==> config.mk <==
export PLATFORM = ihp-sg13g2
export DESIGN_NAME = iob_uart_host
export DESIGN_NICKNAME = d
export VERILOG_FILES = /design/src/rtl/iob_uart_host_pkg.sv /design/src/rtl/iob_uart_host_txn.sv /design/src/rtl/iob_uart_host.sv
export SDC_FILE = /design/constraint.sdc
export NUM_CORES = 1
export LEC_CHECK = 0
export ABC_CLOCK_PERIOD_IN_PS = 1900
export BUFFER_PORTS_ARGS = -buffer_cell sg13g2_buf_2
export CORE_MARGIN = 17
export CORE_UTILIZATION = 35
export DETAILED_ROUTE_END_ITERATION = 7
export HOLD_SLACK_MARGIN = 0.1
export MAX_ROUTING_LAYER = Metal4
export PLACE_DENSITY = 0.75
export SYNTH_ARGS = -nofsm -noshare
export SYNTH_HDL_FRONTEND = slang
export SYNTH_SLANG_ARGS = --single-unit
==> constraint.sdc <==
create_clock -name clk_i -period 1.9 [get_ports clk_i]
set_input_delay 0.285 -clock clk_i [delete_from_list [all_inputs] [get_ports clk_i]]
set_output_delay 0.285 -clock clk_i [all_outputs]
set_load 0.1 [all_outputs]
==> src/rtl/iob_uart_host_pkg.sv <==
// Shared types and constants for the IOb UART host: FSM state encoding,
// default UART register word addresses and the full write-strobe constant.
package iob_uart_host_pkg;

    typedef enum logic [3:0] {
        ST_INIT_SRST1,
        ST_INIT_SRST0,
        ST_INIT_DIV,
        ST_INIT_TXEN,
        ST_INIT_RXEN,
        ST_IDLE,
        ST_POLL_TX,
        ST_WR_TX,
        ST_GAP,
        ST_POLL_RX,
        ST_RD_RX
    } state_t;

    localparam int IOB_UART_HOST_DATA_W = 32;
    localparam logic [IOB_UART_HOST_DATA_W/8-1:0] IOB_UART_HOST_WSTRB_ALL = '1;

    localparam int DEF_SOFTRESET_ADDR = 0;
    localparam int DEF_DIV_ADDR       = 1;
    localparam int DEF_TXDATA_ADDR    = 2;
    localparam int DEF_TXEN_ADDR      = 3;
    localparam int DEF_TXREADY_ADDR   = 4;
    localparam int DEF_RXEN_ADDR      = 5;
    localparam int DEF_RXREADY_ADDR   = 6;
    localparam int DEF_RXDATA_ADDR    = 7;

endpackage

==> src/rtl/iob_uart_host_txn.sv <==
// Single-transaction IOb initiator: holds a request until ready, then for
// reads waits for rvalid. done pulses combinationally on the completion cycle.
module iob_uart_host_txn #(
    parameter int ADDR_W = 16,
    parameter int DATA_W = 32
) (
    input  logic                clk,
    input  logic                rst_n,
    input  logic                start,
    input  logic                we,
    input  logic [ADDR_W-1:0]   addr,
    input  logic [DATA_W-1:0]   wdata,
    output logic                done,
    output logic [DATA_W-1:0]   rdata,
    output logic                iob_valid,
    output logic [ADDR_W-1:0]   iob_addr,
    output logic [DATA_W-1:0]   iob_wdata,
    output logic [DATA_W/8-1:0] iob_wstrb,
    input  logic                iob_rvalid,
    input  logic [DATA_W-1:0]   iob_rdata,
    input  logic                iob_ready
);

    logic we_q;
    logic wait_rv;

    // NOTE: state registers use non-blocking assignments so every flop samples pre-edge values.
    always_ff @(posedge clk) begin
        if (!rst_n) begin
            iob_valid <= 1'b0;
            iob_addr  <= '0;
            iob_wdata <= '0;
            iob_wstrb <= '0;
            we_q      <= 1'b0;
            wait_rv   <= 1'b0;
        end else if (iob_valid) begin
            if (iob_ready) begin
                iob_valid <= 1'b0;
                wait_rv   <= !we_q && !iob_rvalid;
            end
        end else if (wait_rv) begin
            if (iob_rvalid) wait_rv <= 1'b0;
        end else if (start) begin
            iob_valid <= 1'b1;
            iob_addr  <= addr;
            iob_wdata <= we ? wdata : '0;
            iob_wstrb <= we ? '1 : '0;
            we_q      <= we;
        end
    end

    // A read may see rvalid on the accept cycle itself or any later cycle.
    assign done  = (iob_valid && iob_ready && (we_q || iob_rvalid)) || (wait_rv && iob_rvalid);
    assign rdata = iob_rdata;

endmodule

==> src/rtl/iob_uart_host.sv <==
// IOb host that initialises the UART and feeds it bytes from a valid/ready
// stream. Optional RX service is compiled in with IOB_UART_HOST_RX_EN.
module iob_uart_host
    import iob_uart_host_pkg::*;
#(
    parameter int ADDR_W         = 16,
    parameter int DATA_W         = IOB_UART_HOST_DATA_W,
    parameter int DIV_W          = 16,
    parameter int POLL_GAP       = 4,
    parameter int SOFTRESET_ADDR = DEF_SOFTRESET_ADDR,
    parameter int DIV_ADDR       = DEF_DIV_ADDR,
    parameter int TXDATA_ADDR    = DEF_TXDATA_ADDR,
    parameter int TXEN_ADDR      = DEF_TXEN_ADDR,
    parameter int TXREADY_ADDR   = DEF_TXREADY_ADDR,
    parameter int RXEN_ADDR      = DEF_RXEN_ADDR,
    parameter int RXREADY_ADDR   = DEF_RXREADY_ADDR,
    parameter int RXDATA_ADDR    = DEF_RXDATA_ADDR
) (
    input  logic                clk_i,
    input  logic                rst_n_i,
    input  logic                cfg_i,
    input  logic [DIV_W-1:0]    div_i,
    output logic                init_done_o,
    input  logic [7:0]          tx_data_i,
    input  logic                tx_valid_i,
    output logic                tx_ready_o,
`ifdef IOB_UART_HOST_RX_EN
    output logic [7:0]          rx_data_o,
    output logic                rx_valid_o,
    input  logic                rx_ready_i,
`endif
    output logic                iob_valid_o,
    output logic [ADDR_W-1:0]   iob_addr_o,
    output logic [DATA_W-1:0]   iob_wdata_o,
    output logic [DATA_W/8-1:0] iob_wstrb_o,
    input  logic                iob_rvalid_i,
    input  logic [DATA_W-1:0]   iob_rdata_i,
    input  logic                iob_ready_i
);

    localparam int GAP_W    = (POLL_GAP > 1) ? $clog2(POLL_GAP) : 1;
    localparam int GAP_LAST = (POLL_GAP > 0) ? POLL_GAP - 1 : 0;

    state_t             state;
    logic               start;
    logic               cfg_pend;
    logic [GAP_W-1:0]   gap_cnt;
    logic               tx_full;
    logic [7:0]         tx_byte;
    logic               req_we;
    logic [ADDR_W-1:0]  req_addr;
    logic [DATA_W-1:0]  req_wdata;
    logic               done;
    logic [DATA_W-1:0]  rdata;
    logic               cfg_go;
    logic               wr_done;
    logic               unused_rdata;
`ifdef IOB_UART_HOST_RX_EN
    logic               tx_turn;
`else
    logic               unused_rx_addr;
    assign unused_rx_addr = ^{ADDR_W'(RXEN_ADDR), ADDR_W'(RXREADY_ADDR), ADDR_W'(RXDATA_ADDR)};
`endif

    assign cfg_go       = cfg_i || cfg_pend;
    assign wr_done      = done && (state == ST_WR_TX);
    assign unused_rdata = ^rdata;

    // The request is decoded from the state; start fires on the first cycle in a state,
    // so the DIV word carries div_i as seen at state entry.
    always_comb begin
        req_we    = 1'b1;
        req_addr  = '0;
        req_wdata = '0;
        case (state)
            ST_INIT_SRST1: begin req_addr = ADDR_W'(SOFTRESET_ADDR); req_wdata = DATA_W'(1); end
            ST_INIT_SRST0: begin req_addr = ADDR_W'(SOFTRESET_ADDR); end
            ST_INIT_DIV:   begin req_addr = ADDR_W'(DIV_ADDR);       req_wdata = DATA_W'(div_i); end
            ST_INIT_TXEN:  begin req_addr = ADDR_W'(TXEN_ADDR);      req_wdata = DATA_W'(1); end
            ST_POLL_TX:    begin req_addr = ADDR_W'(TXREADY_ADDR);   req_we = 1'b0; end
            ST_WR_TX:      begin req_addr = ADDR_W'(TXDATA_ADDR);    req_wdata = DATA_W'(tx_byte); end
`ifdef IOB_UART_HOST_RX_EN
            ST_INIT_RXEN:  begin req_addr = ADDR_W'(RXEN_ADDR);      req_wdata = DATA_W'(1); end
            ST_POLL_RX:    begin req_addr = ADDR_W'(RXREADY_ADDR);   req_we = 1'b0; end
            ST_RD_RX:      begin req_addr = ADDR_W'(RXDATA_ADDR);    req_we = 1'b0; end
`endif
            default:       req_we = 1'b1;
        endcase
    end

    // NOTE: tx_byte has no reset; tx_full alone says whether it holds anything.
    always_ff @(posedge clk_i) begin
        if (!rst_n_i) begin
            tx_full    <= 1'b0;
            tx_ready_o <= 1'b0;
        end else if (wr_done) begin
            tx_full    <= 1'b0;
            tx_ready_o <= 1'b1;
        end else if (tx_valid_i && tx_ready_o) begin
            tx_full    <= 1'b1;
            tx_byte    <= tx_data_i;
            tx_ready_o <= 1'b0;
        end else begin
            tx_ready_o <= !tx_full;
        end
    end

    always_ff @(posedge clk_i) begin
        if (!rst_n_i) begin
            state       <= ST_INIT_SRST1;
            start       <= 1'b1;
            cfg_pend    <= 1'b0;
            gap_cnt     <= '0;
            init_done_o <= 1'b0;
`ifdef IOB_UART_HOST_RX_EN
            tx_turn     <= 1'b1;
            rx_valid_o  <= 1'b0;
            rx_data_o   <= '0;
`endif
        end else begin
            start <= 1'b0;
`ifdef IOB_UART_HOST_RX_EN
            if (rx_valid_o && rx_ready_i) rx_valid_o <= 1'b0;
            if (done && state == ST_RD_RX) begin
                rx_data_o  <= rdata[7:0];
                rx_valid_o <= 1'b1;
            end
`endif
            case (state)
                ST_IDLE: begin
                    if (cfg_i) begin
                        state <= ST_INIT_SRST1; start <= 1'b1; init_done_o <= 1'b0;
`ifdef IOB_UART_HOST_RX_EN
                    end else if (tx_full && (tx_turn || rx_valid_o)) begin
                        state <= ST_POLL_TX; start <= 1'b1; tx_turn <= 1'b0;
                    end else if (!rx_valid_o) begin
                        state <= ST_POLL_RX; start <= 1'b1; tx_turn <= 1'b1;
`else
                    end else if (tx_full) begin
                        state <= ST_POLL_TX; start <= 1'b1;
`endif
                    end
                end
                ST_GAP: begin
                    if (cfg_i) begin
                        state <= ST_INIT_SRST1; start <= 1'b1; init_done_o <= 1'b0;
                    end else if (gap_cnt == GAP_W'(GAP_LAST)) begin
                        state <= ST_IDLE;
                    end else begin
                        gap_cnt <= gap_cnt + 1'b1;
                    end
                end
                default: begin
                    // Transaction states: a cfg request waits for the handshake to finish.
                    if (done) begin
                        cfg_pend <= 1'b0;
                        if (cfg_go) begin
                            state <= ST_INIT_SRST1; start <= 1'b1; init_done_o <= 1'b0;
                        end else begin
                            case (state)
                                ST_INIT_SRST1: begin state <= ST_INIT_SRST0; start <= 1'b1; end
                                ST_INIT_SRST0: begin state <= ST_INIT_DIV;   start <= 1'b1; end
                                ST_INIT_DIV:   begin state <= ST_INIT_TXEN;  start <= 1'b1; end
`ifdef IOB_UART_HOST_RX_EN
                                ST_INIT_TXEN:  begin state <= ST_INIT_RXEN;  start <= 1'b1; end
                                ST_INIT_RXEN:  begin state <= ST_IDLE; init_done_o <= 1'b1; tx_turn <= 1'b1; end
                                ST_POLL_RX: begin
                                    if (rdata[0]) begin
                                        state <= ST_RD_RX; start <= 1'b1;
                                    end else if (POLL_GAP == 0) begin
                                        state <= ST_IDLE;
                                    end else begin
                                        state <= ST_GAP; gap_cnt <= '0;
                                    end
                                end
`else
                                ST_INIT_TXEN:  begin state <= ST_IDLE; init_done_o <= 1'b1; end
`endif
                                ST_POLL_TX: begin
                                    if (rdata[0]) begin
                                        state <= ST_WR_TX; start <= 1'b1;
                                    end else if (POLL_GAP == 0) begin
                                        state <= ST_IDLE;
                                    end else begin
                                        state <= ST_GAP; gap_cnt <= '0;
                                    end
                                end
                                default: state <= ST_IDLE;
                            endcase
                        end
                    end else if (cfg_i) begin
                        cfg_pend <= 1'b1;
                    end
                end
            endcase
        end
    end

    iob_uart_host_txn #(
        .ADDR_W (ADDR_W),
        .DATA_W (DATA_W)
    ) u_txn (
        .clk        (clk_i),
        .rst_n      (rst_n_i),
        .start      (start),
        .we         (req_we),
        .addr       (req_addr),
        .wdata      (req_wdata),
        .done       (done),
        .rdata      (rdata),
        .iob_valid  (iob_valid_o),
        .iob_addr   (iob_addr_o),
        .iob_wdata  (iob_wdata_o),
        .iob_wstrb  (iob_wstrb_o),
        .iob_rvalid (iob_rvalid_i),
        .iob_rdata  (iob_rdata_i),
        .iob_ready  (iob_ready_i)
    );

endmodule

==> results of run 1 <==
worst max-delay path: stages, from the launching register on:
cell      delay [ns]
dfrbpq_1        0.25
buf_2           0.16
nor2b_1         0.17
a22oi_1         0.16
a221oi_1        0.41
nand4_1         0.19
o21ai_1         0.06
flip-flops by register name (all words and copies together) (netlist names):
register	flops
cfg_pend	1
gap_cnt	2
init_done_o	1
start	1
state	4
tx_byte	8
tx_full	1
tx_ready_o	1
u_txn.iob_addr	3
u_txn.iob_valid	1
u_txn.iob_wdata	16
u_txn.iob_wstrb	1
u_txn.wait_rv	1
where the power goes:
| group | internal [mW] | switching, mW | total, mW |
|---|---|---|---|
| combinational | 0.0694 | 0.255 | 0.324 |
| clock | 0.185 | 0.200 | 0.385 |
| sequential | 1.24 | 0.0280 | 1.27 |
metrics by stage:
step | std cells | power (mW) | util
after floorplan | 315 | 1.55 | -
after global placement | 341 | 1.60 | 0.437
after detailed placement | 341 | 1.60 | 0.437
after CTS | 357 | 1.99 | 0.453
after global routing | 357 | 2.05 | 0.453
final | 357 | 1.98 | 0.453
cells in the mapped netlist (3+ instances only):
library cell / number / share of area
mux2_1: 8 / 0.037
and2_1: 5 / 0.012
o21ai_1: 15 / 0.035
nand2b_1: 6 / 0.014
nand4_1: 3 / 0.0084
nand2_1: 20 / 0.037
a21oi_1: 25 / 0.058
inv_1: 6 / 0.0084
nor3_1: 7 / 0.016
buf_1: 41 / 0.077
dfrbpq_1: 41 / 0.52
nand3_1: 7 / 0.016
nor2b_1: 5 / 0.012
nor2_1: 18 / 0.034
buf_2: 3 / 0.0070
a22oi_1: 19 / 0.053
logic make-up (layout without fill, tap and decap cells):
group	Yosys count	after routing
AND/OR/NAND/NOR	83	83
AO/OA/AOI/OAI	63	63
buffers and inverters	50	92
flip-flops	41	41
multiplexers	8	8
other	2	70
how the worst min path moves through the flow:
stage	depth (start not counted)	slack, ns	endpoint
floorplan	1	0.29	gap_cnt[0]
detailed placement	2	0.30	u_txn.iob_addr[2]
global route	3	0.20	u_txn.iob_wdata[4]
global placement	2	0.28	u_txn.iob_addr[1]
CTS	3	0.22	u_txn.iob_wdata[5]
finish	3	0.23	u_txn.iob_wdata[5]
metal layers:
metal,global-route usage,vias up,part of all wire
Metal4,0.000240,0,0.019
Metal5,-,-,0
Metal3,0.0852,37,0.40
Metal1,-,1003,-
Metal2,0.157,842,0.58
cell usage in the layout (no fill, tap or decap), drive strengths merged, types with 7 or more instances in the layout:
master	instances
nor2b	7
nand3	7
tiehi	41
a22oi	19
inv	13
nor3	7
buf	79
dfrbpq	41
nor2	19
nand2	20
a21oi	26
tielo	29
mux2	8
o21ai	15
final cells by class:
cell class                      count  area [um2]  share of cell area
Clock inverter                      7        38.1             0.00788
Tie cell                           70         508               0.105
Sequential cell                    41        2010               0.416
Multi-Input combinational cell    154        1500               0.311
Inverter                            6        32.7             0.00676
Clock buffer                        9         131              0.0270
Timing Repair Buffer               70         611               0.127
==> key figures, run 1 <==
Yosys
  – Post-synthesis cell count: between 200 and 250
  – Simple-gate area share of the yosys netlist: 0.189
  – Complex-gate fraction of the synthesized area: 0.161
  – Xor/xnor share of the synthesized area: 0
  – Mux contribution to synthesized area: 0.0374
  – Sequential area share after synthesis: 0.517
  – Top FF cell, synth: dfrbpq_1
  – Yosys cell types: 29
  – Seq cells post-synth: 41
  – Mapped cell area: a little under 4000 um2
  – Synth Area per Inst: approximately 16 um2
  – Largest family of logic cells by synthesized area: simple AND/OR/NAND/NOR gates
  – Ys Warns: 1

Setup path
  – Reg2reg end: state[0]
  – Worst Path Required: around 2.0 ns
  – Element type at the critical path start: flip-flop
  – Worst-path fanout max: 8
  – Worst setup path end: state[0]
  – RR Startpoint: state[2]
  – Reg2Reg Setup Slack: between 0.3 and 0.4 ns
  – Kind of critical path: reg -> reg
  – Worst EP arrival: 1.62 ns
  – R2R depth: 6
  – Worst setup EP type: flip-flop
  – CP Launch Point: state[2]

Floorplanning
  – Std cell rows: 27
  – Total Die Area: between 15000 and 20000 um2
  – Core ar.: approximately 11000 um2
  – Starting density of the core: 0.364
  – I/O pins: 117
  – Tap cells: 0
  – Die height: about 140 um
  – Die X: about 140 um

Placed design
  – Place WS: 0.428 ns
  – Placed cell area: 4660 um2
  – Routability cong.: around 0.66
  – DP HPWL: roughly 6700 um
  – IO Port Bufs: 56

Routing
  – Drt drc: 0
  – Drt wl/cell: 23.1 um
  – Via count: ~1.9k
  – Initial drt markers: approximately 170
  – WL Metal3: 3330 um
  – Metal2 WL: around 4800 um
  – Pre-antenna DRT Iters: 4
  – Routed wire length: a little over 8000 um
  – Routed Metal4 length: 156 um
  – Antenna-violating nets left: 0
  – Via/cell ratio: 5.27

CTS
  – Clock sinks: just over 40
  – Clock Latency Late Sink: about 0.23 ns
  – Clk pin slew, worst setup/hold paths: 0.04 ns
  – Post-CTS sizing: 0
  – Post-CTS Setup Inserts: 0
  – Post-CTS Hold Fix Bufs: 0
  – CTS root buffer: buf_4
  – CTS tree: done
  – Clock tree buffer depth: 2
  – CTS Buf Count: 9
  – H-tree levels: 3

STA
  – Max-fanout violation count: 0
  – Crit path time final: 1.52 ns
  – Final Cycle Share: 0.800
  – Worst Skew: ~0.0039 ns
  – Slew headroom: 0.832
  – Slew Viols, Final: 0
  – Worst setup margin: approximately 0.38 ns
  – Hold slack final: 0.227 ns
  – TNS Setup: 0 ns
  – Worst slew pin tran: between 0.4 and 0.5 ns
  – Max Clk Rate: 658 MHz
  – Setup violators final: 0
  – Unrepaired setup endpoints after global routing: no
  – Number of hold violations in the final report: 0

Power
  – Static Leak: between 300 and 400 nW
  – Pwr dens: 409 nW/um2
  – Worst vdd ir: approximately 0.0024 V

Worst hold path
  – Hold_sp: div_i[5]
  – Worst hold path type: in -> reg

Layout
  – Fin area: just under 5000 um2
  – Share of layout cells above drive strength 1: 0.199
  – N_diodes: 0
  – # fillers: 689
  – Nets: 414
  – Post-synthesis to final-layout area growth: 24.4%

Global route
  – Initial antenna violation count: 0
  – GRT Total Usage: 0.0814
  – Overflow after GRT: 0
  – First-pass GRT wire length: 12600 um
  – Largest net degree at the start of global routing: 9
  – Vias in the first global route: 1921

Flow run
  – Max-cap violations: 0

Status
  – Run status: finished, final reports clean
Power figures use the tool's default switching activity.
==> run 2: changes to the inputs <==
- ABC_AREA: not set -> 1
- ABC_CLOCK_PERIOD_IN_PS: 1900 -> 1300
- PLACE_DENSITY: 0.75 -> 0.77
- clock period: 1.9 -> 1.3 ns (I/O delays scaled with it)
==> key figures, run 2 <==
Setup path
  – Reg2reg end: u_txn.iob_wdata[13]
  – Kind of critical path: reg -> reg
  – Worst-path fanout max: 8
  – CP max stage cell: nor3_2
  – CP Launch Point: state[2]
  – Element type at the critical path start: flip-flop
  – RR Startpoint: state[2]
  – CP delay by family, top: simple AND/OR/NAND/NOR gates
  – Worst setup path end: u_txn.iob_wdata[13]
  – CP Depth: 6
  – Worst EP arrival: 1.28 ns
  – Largest stage delay on the critical path: between 0.2 and 0.3 ns
  – Reg2Reg Setup Slack: between 0.1 and 0.15 ns
  – WP buf/inv: 1
  – Worst Path Required: 1.41 ns
  – Worst setup EP type: flip-flop
  – R2R depth: 6
  – Critical-path cell list: nor2_2, nand2_1, nor3_2, buf_1, a22oi_1, nor2_1

Global route
  – Vias in the first global route: around 1.9k
  – First-pass GRT wire length: 12200 um
  – Largest net degree at the start of global routing: 9
  – Overflow after GRT: 0
  – Initial antenna violation count: 0
  – GRT Total Usage: 0.0773

Yosys
  – Most frequent cells after synthesis: dfrbpq_1, buf_1, nand2_1
  – Yosys cell types: 25
  – Seq cells post-synth: 41
  – Sequential area share after synthesis: 0.508
  – Top FF cell, synth: dfrbpq_1
  – Cell taking the most area after synthesis: dfrbpq_1
  – Area share of the largest cell type after synthesis: 0.508
  – Post-synthesis cell count: ~270
  – Synth Area per Inst: 14.6 um2
  – Most numerous cell in the Yosys netlist: dfrbpq_1
  – Ys Warns: 1
  – Mapped cell area: slightly below 4000 um2
  – Synth area leaders: dfrbpq_1, buf_1, nand2_1

Layout
  – Share of layout cells above drive strength 1: 0.223
  – Commonest cells after routing, fill and taps aside: buf_2, tiehi, dfrbpq_1
  – Max reg flops: 16
  – Most common cell after layout, fill and taps aside: buf_2
  – N_diodes: 0
  – Post-synthesis to final-layout area growth: 23.0%
  – # fillers: between 600 and 700
  – Nets: about 440
  – Top flop regs: u_txn.iob_wdata x16, tx_byte x8, state x4
  – Register bank with the most flops: u_txn.iob_wdata

STA
  – Unrepaired setup endpoints after global routing: no
  – Max-fanout violation count: 0
  – Hold slack final: approximately 0.14 ns
  – Worst slew pin tran: 0.265 ns
  – TNS Setup: 0 ns
  – Max Clk Rate: 858 MHz
  – Worst Skew: between 0.008 and 0.009 ns
  – Final Cycle Share: 0.897
  – Crit path time final: between 1 and 1.5 ns
  – Number of hold violations in the final report: 0
  – Worst setup margin: ~0.13 ns
  – Slew Viols, Final: 0
  – Setup violators final: 0
  – Slew headroom: 0.894

Power
  – Pwr dens: ~620 nW/um2
  – Internal power: approximately 2.2 mW
  – Sw Ratio: 0.270
  – Comb pwr share: 0.194
  – Power Total: 3.04 mW
  – Sequential share of power: 0.619
  – Psw: between 800 and 900 uW
  – Power share of the clock group: 0.186
  – Static Leak: 382 nW
  – Worst vdd ir: 0.00408 V

Placed design
  – DP HPWL: ~6600 um
  – IO Port Bufs: 56
  – Routability cong.: between 0.6 and 0.7
  – Place WS: slightly above 0.06 ns

Flow run
  – Max-cap violations: 0

CTS
  – CTS root buffer: buf_4
  – Clock Latency Late Sink: between 0.2 and 0.25 ns
  – H-tree levels: 3
  – CTS tree: done
  – Clk pin slew, worst setup/hold paths: about 0.04 ns
  – Clock sinks: between 40 and 50
  – Post-CTS Hold Fix Bufs: 0
  – Clock tree buffer depth: 2
  – CTS Buf Count: 9

Routing
  – Pre-antenna DRT Iters: 4
  – Via/cell ratio: 4.75
  – Initial drt markers: 58
  – Drt wl/cell: between 20 and 25 um
  – Antenna-violating nets left: 0
  – Via count: about 1.8k
  – Drt drc: 0
  – Routed wire length: approximately 8000 um

Floorplanning
  – Die X: 140 um
  – Die height: ~140 um
  – Std cell rows: 27
  – Core ar.: between 10000 and 15000 um2
  – I/O pins: about 120
  – Starting density of the core: 0.367
  – Tap cells: 0
  – Total Die Area: between 15000 and 20000 um2

Worst hold path
  – Worst hold path type: in -> reg
  – Hold_sp: tx_data_i[3]

Status
  – Run status: finished, final reports clean
[run 2: cell type report]
cell class	count	area (um2)	area share
Clock buffer	9	131	0.0268
Clock inverter	7	38.1	0.00783
Inverter	23	131	0.0268
Multi-Input combinational cell	165	1460	0.300
Sequential cell	41	2010	0.413
Tie cell	70	508	0.104
Timing Repair Buffer	67	588	0.121
[run 2: kinds of logic (layout without fill, tap and decap cells)]
family,count (synthesis),in the layout,share of synthesized area
AND/OR/NAND/NOR,108,108,0.226
buffers and inverters,63,106,0.121
AO/OA/AOI/OAI,57,57,0.142
other,2,70,0.00367
flip-flops,41,41,0.508
[run 2: how the worst min path moves through the flow]
stage          depth (start not counted)  slack [ns]     endpoint
3_5_place_dp                           2        0.28  init_done_o
5_1_grt                                3        0.12   tx_byte[3]
6_report                               3        0.14   tx_byte[3]
4_1_cts                                3        0.13   tx_byte[5]
3_3_place_gp                           2        0.27  init_done_o
2_1_floorplan                          2        0.27     cfg_pend
[run 2: power groups by stage]
stage / logic (mW) / registers (mW) / clock network, mW
2_1_floorplan: 0.390 / 2.00 / 0
3_3_place_gp: 0.575 / 1.90 / 0
3_5_place_dp: 0.585 / 1.90 / 0
4_1_cts: 0.586 / 1.88 / 0.586
5_1_grt: 0.631 / 1.89 / 0.647
6_report: 0.591 / 1.88 / 0.567
[run 2: metrics by stage]
stage               instances  cell area, um2   util
finish                    382            4870  0.452
global route              382            4870  0.452
CTS                       382            4860  0.451
detailed placement        366            4690  0.435
global placement          366            4690  0.435
floorplan                 339            4450      -
[run 2: metal layers]
layer / vias up / routed length (um) / GRT usage
Metal1: 1034 / - / -
Metal2: 760 / 4800 / 0.154
Metal3: 21 / 3110 / 0.0773
Metal4: 0 / 63 / 0.000708
Metal5: - / 0 / -
[run 2: repair_timing]
item,4_1_cts,5_1_grt
gates resized for setup,0,1
setup endpoints to repair,0,6
setup buffers,0,0
[run 2: worst register-to-register path: stages (launching register included)]
cell and delay [ns]:
dfrbpq_1 0.23, nor2_2 0.10, nand2_1 0.14, nor3_2 0.25
buf_1 0.17, a22oi_1 0.09, nor2_1 0.06
==> run 3: changes to the inputs <==
- ABC_CLOCK_PERIOD_IN_PS: 1300 -> 950
- clock period: 1.3 -> 0.95 ns (I/O delays scaled with it)
==> key figures, run 3 (synthesis gave the netlist of run 2 again) <==
Status
  – Run status: complete, but fails checks
  – Violated checks: negative setup slack

Worst hold path
  – Cells on Worst Hold Path: 3
  – Hold_sp: div_i[9]
  – Worst hold path type: in -> reg
  – WHS Endpoint: u_txn.iob_wdata[9]

Setup path
  – Worst Path Required: about 1.1 ns
  – CP Launch Point: state[2]
  – Element type at the critical path start: flip-flop
  – Reg2reg end: state[2]
  – R2R depth: 10
  – Worst setup EP type: flip-flop
  – Worst-path fanout max: 3
  – Kind of critical path: reg -> reg
  – Worst EP arrival: 1.17 ns
  – RR Startpoint: state[2]
  – Reg2Reg Setup Slack: -0.11 ns

STA
  – Crit path time final: approximately 1.1 ns
  – Worst slew pin tran: ~0.23 ns
  – Final Cycle Share: 1.12
  – Max Clk Rate: between 900 and 1000 MHz
  – TNS Setup: -0.685 ns
  – Number of hold violations in the final report: 0
  – Unrepaired setup endpoints after global routing: yes
  – Max-fanout violation count: 0
  – Setup violators final: 17
  – Worst Skew: around 0.0076 ns
  – Worst setup margin: -0.113 ns
  – Slew headroom: 0.910
  – Slew Viols, Final: 0

Routing
  – Drt wl/cell: a little over 20 um
  – Initial drt markers: between 90 and 100
  – Via count: roughly 2.1k
  – Drt drc: 0
  – Routed wire length: between 9000 and 10000 um
  – Antenna-violating nets left: 0
  – Via/cell ratio: 4.72
  – Pre-antenna DRT Iters: 4

Layout
  – Commonest cells after routing, fill and taps aside: buf_2, buf_1, tiehi
  – Nets: roughly 510
  – Register bank with the most flops: u_txn.iob_wdata
  – N_diodes: 0
  – Most common cell after layout, fill and taps aside: buf_2
  – Max reg flops: 16
  – Post-synthesis to final-layout area growth: 46.2%
  – # fillers: between 600 and 700
  – Fin area: a little under 6000 um2
  – Share of layout cells above drive strength 1: 0.309
  – Top flop regs: u_txn.iob_wdata x16, tx_byte x8, state x4
  – Post-Layout Cell Count: between 400 and 500

Floorplanning
  – Total Die Area: ~20000 um2
  – Die X: 140 um
  – Starting density of the core: 0.367
  – Core ar.: approximately 11000 um2
  – Die height: 140 um
  – I/O pins: approximately 120
  – Std cell rows: 27
  – Tap cells: 0

CTS
  – H-tree levels: 3
  – CTS Buf Count: 9
  – Clock sinks: between 40 and 50
  – Clock Latency Late Sink: 0.23 ns
  – CTS tree: done
  – Clk pin slew, worst setup/hold paths: 0.05 ns
  – CTS root buffer: buf_4
  – Clock tree buffer depth: 2

Power
  – Power Total: roughly 4.4 mW
  – Static Leak: approximately 350 nW
  – Worst vdd ir: 0.0118 V
  – Pwr dens: 757 nW/um2

Placed design
  – DP HPWL: about 7000 um
  – IO Port Bufs: 56
  – Routability cong.: 0.668
  – Placed cell area: around 5000 um2
  – Place WS: -0.0810 ns
  – Placed insts: about 400

Global route
  – Largest net degree at the start of global routing: 9
  – Vias in the first global route: between 2k and 2.5k
  – Overflow after GRT: 0
  – Initial antenna violation count: 0
  – First-pass GRT wire length: ~14000 um
  – GRT Total Usage: 0.0863

Flow run
  – Max-cap violations: 0
[run 3: cell types whose count changed in the layout (fill, tap and decap cells not counted), sizes merged]
cell / before / now
buf: 76 / 131
dlygate4sd3: 0 / 13
[run 3: metrics by stage]
step	hold WS [ns]	util
5_1_grt	0.104	0.537
6_report	0.114	0.537
2_1_floorplan	0.228	-
3_5_place_dp	0.278	0.467
4_1_cts	0.102	0.516
3_3_place_gp	0.275	0.467
[run 3: layout make-up]
class                           instances  area, um2  area share
Clock buffer                            9        131      0.0226
Clock inverter                          7       38.1     0.00659
Inverter                               23        142      0.0245
Multi-Input combinational cell        165       1560       0.270
Sequential cell                        41       2020       0.349
Tie cell                               70        508      0.0878
Timing Repair Buffer                  135       1390       0.240
[run 3: repair_timing]
item	in CTS	in global routing
pin swaps	15	16
setup buffers	9	11
endpoints found under the setup margin	26	38
resized for setup	25	30
hold buffers	12	1
gates cloned	0	0
endpoints found under the hold margin	12	1
[run 3: per-layer routing]
metal   track usage  share of wire  wire length [um]  vias to the layer above
Metal1            -              -                 -                     1178
Metal4      0.00472          0.042               388                        0
Metal3       0.0858           0.37              3370                       62
Metal2        0.169           0.59              5380                      885
Metal5            -              0                 0                        -
[run 3: report_power, final]
group          internal (mW)  switching [mW]
Combinational          0.296           0.717
Sequential              2.52          0.0562
Clock                  0.371           0.424
Total                   3.18            1.20
[run 3: worst max path at each step]
| stage | endpoint | slack [ns] | depth (start not counted) |
|---|---|---|---|
| after CTS | state[2] | -0.03 | 9 |
| after detailed placement | state[3] | -0.08 | 8 |
| final | state[2] | -0.11 | 10 |
| after floorplan | tx_byte[5] | -0.08 | 8 |
| after global placement | gap_cnt[0] | -0.06 | 7 |
| after global routing | state[0] | -0.16 | 10 |
[run 3: worst max-delay path: stages (launching register included)]
cell and delay [ns]:
dfrbpq_2 0.21, inv_2 0.04, nor2_2 0.10, buf_1 0.10, nand3_1 0.11, buf_1 0.11, nand2_1 0.06, a21oi_2 0.06
nand2_1 0.04, nand2_1 0.05, nor2_1 0.06
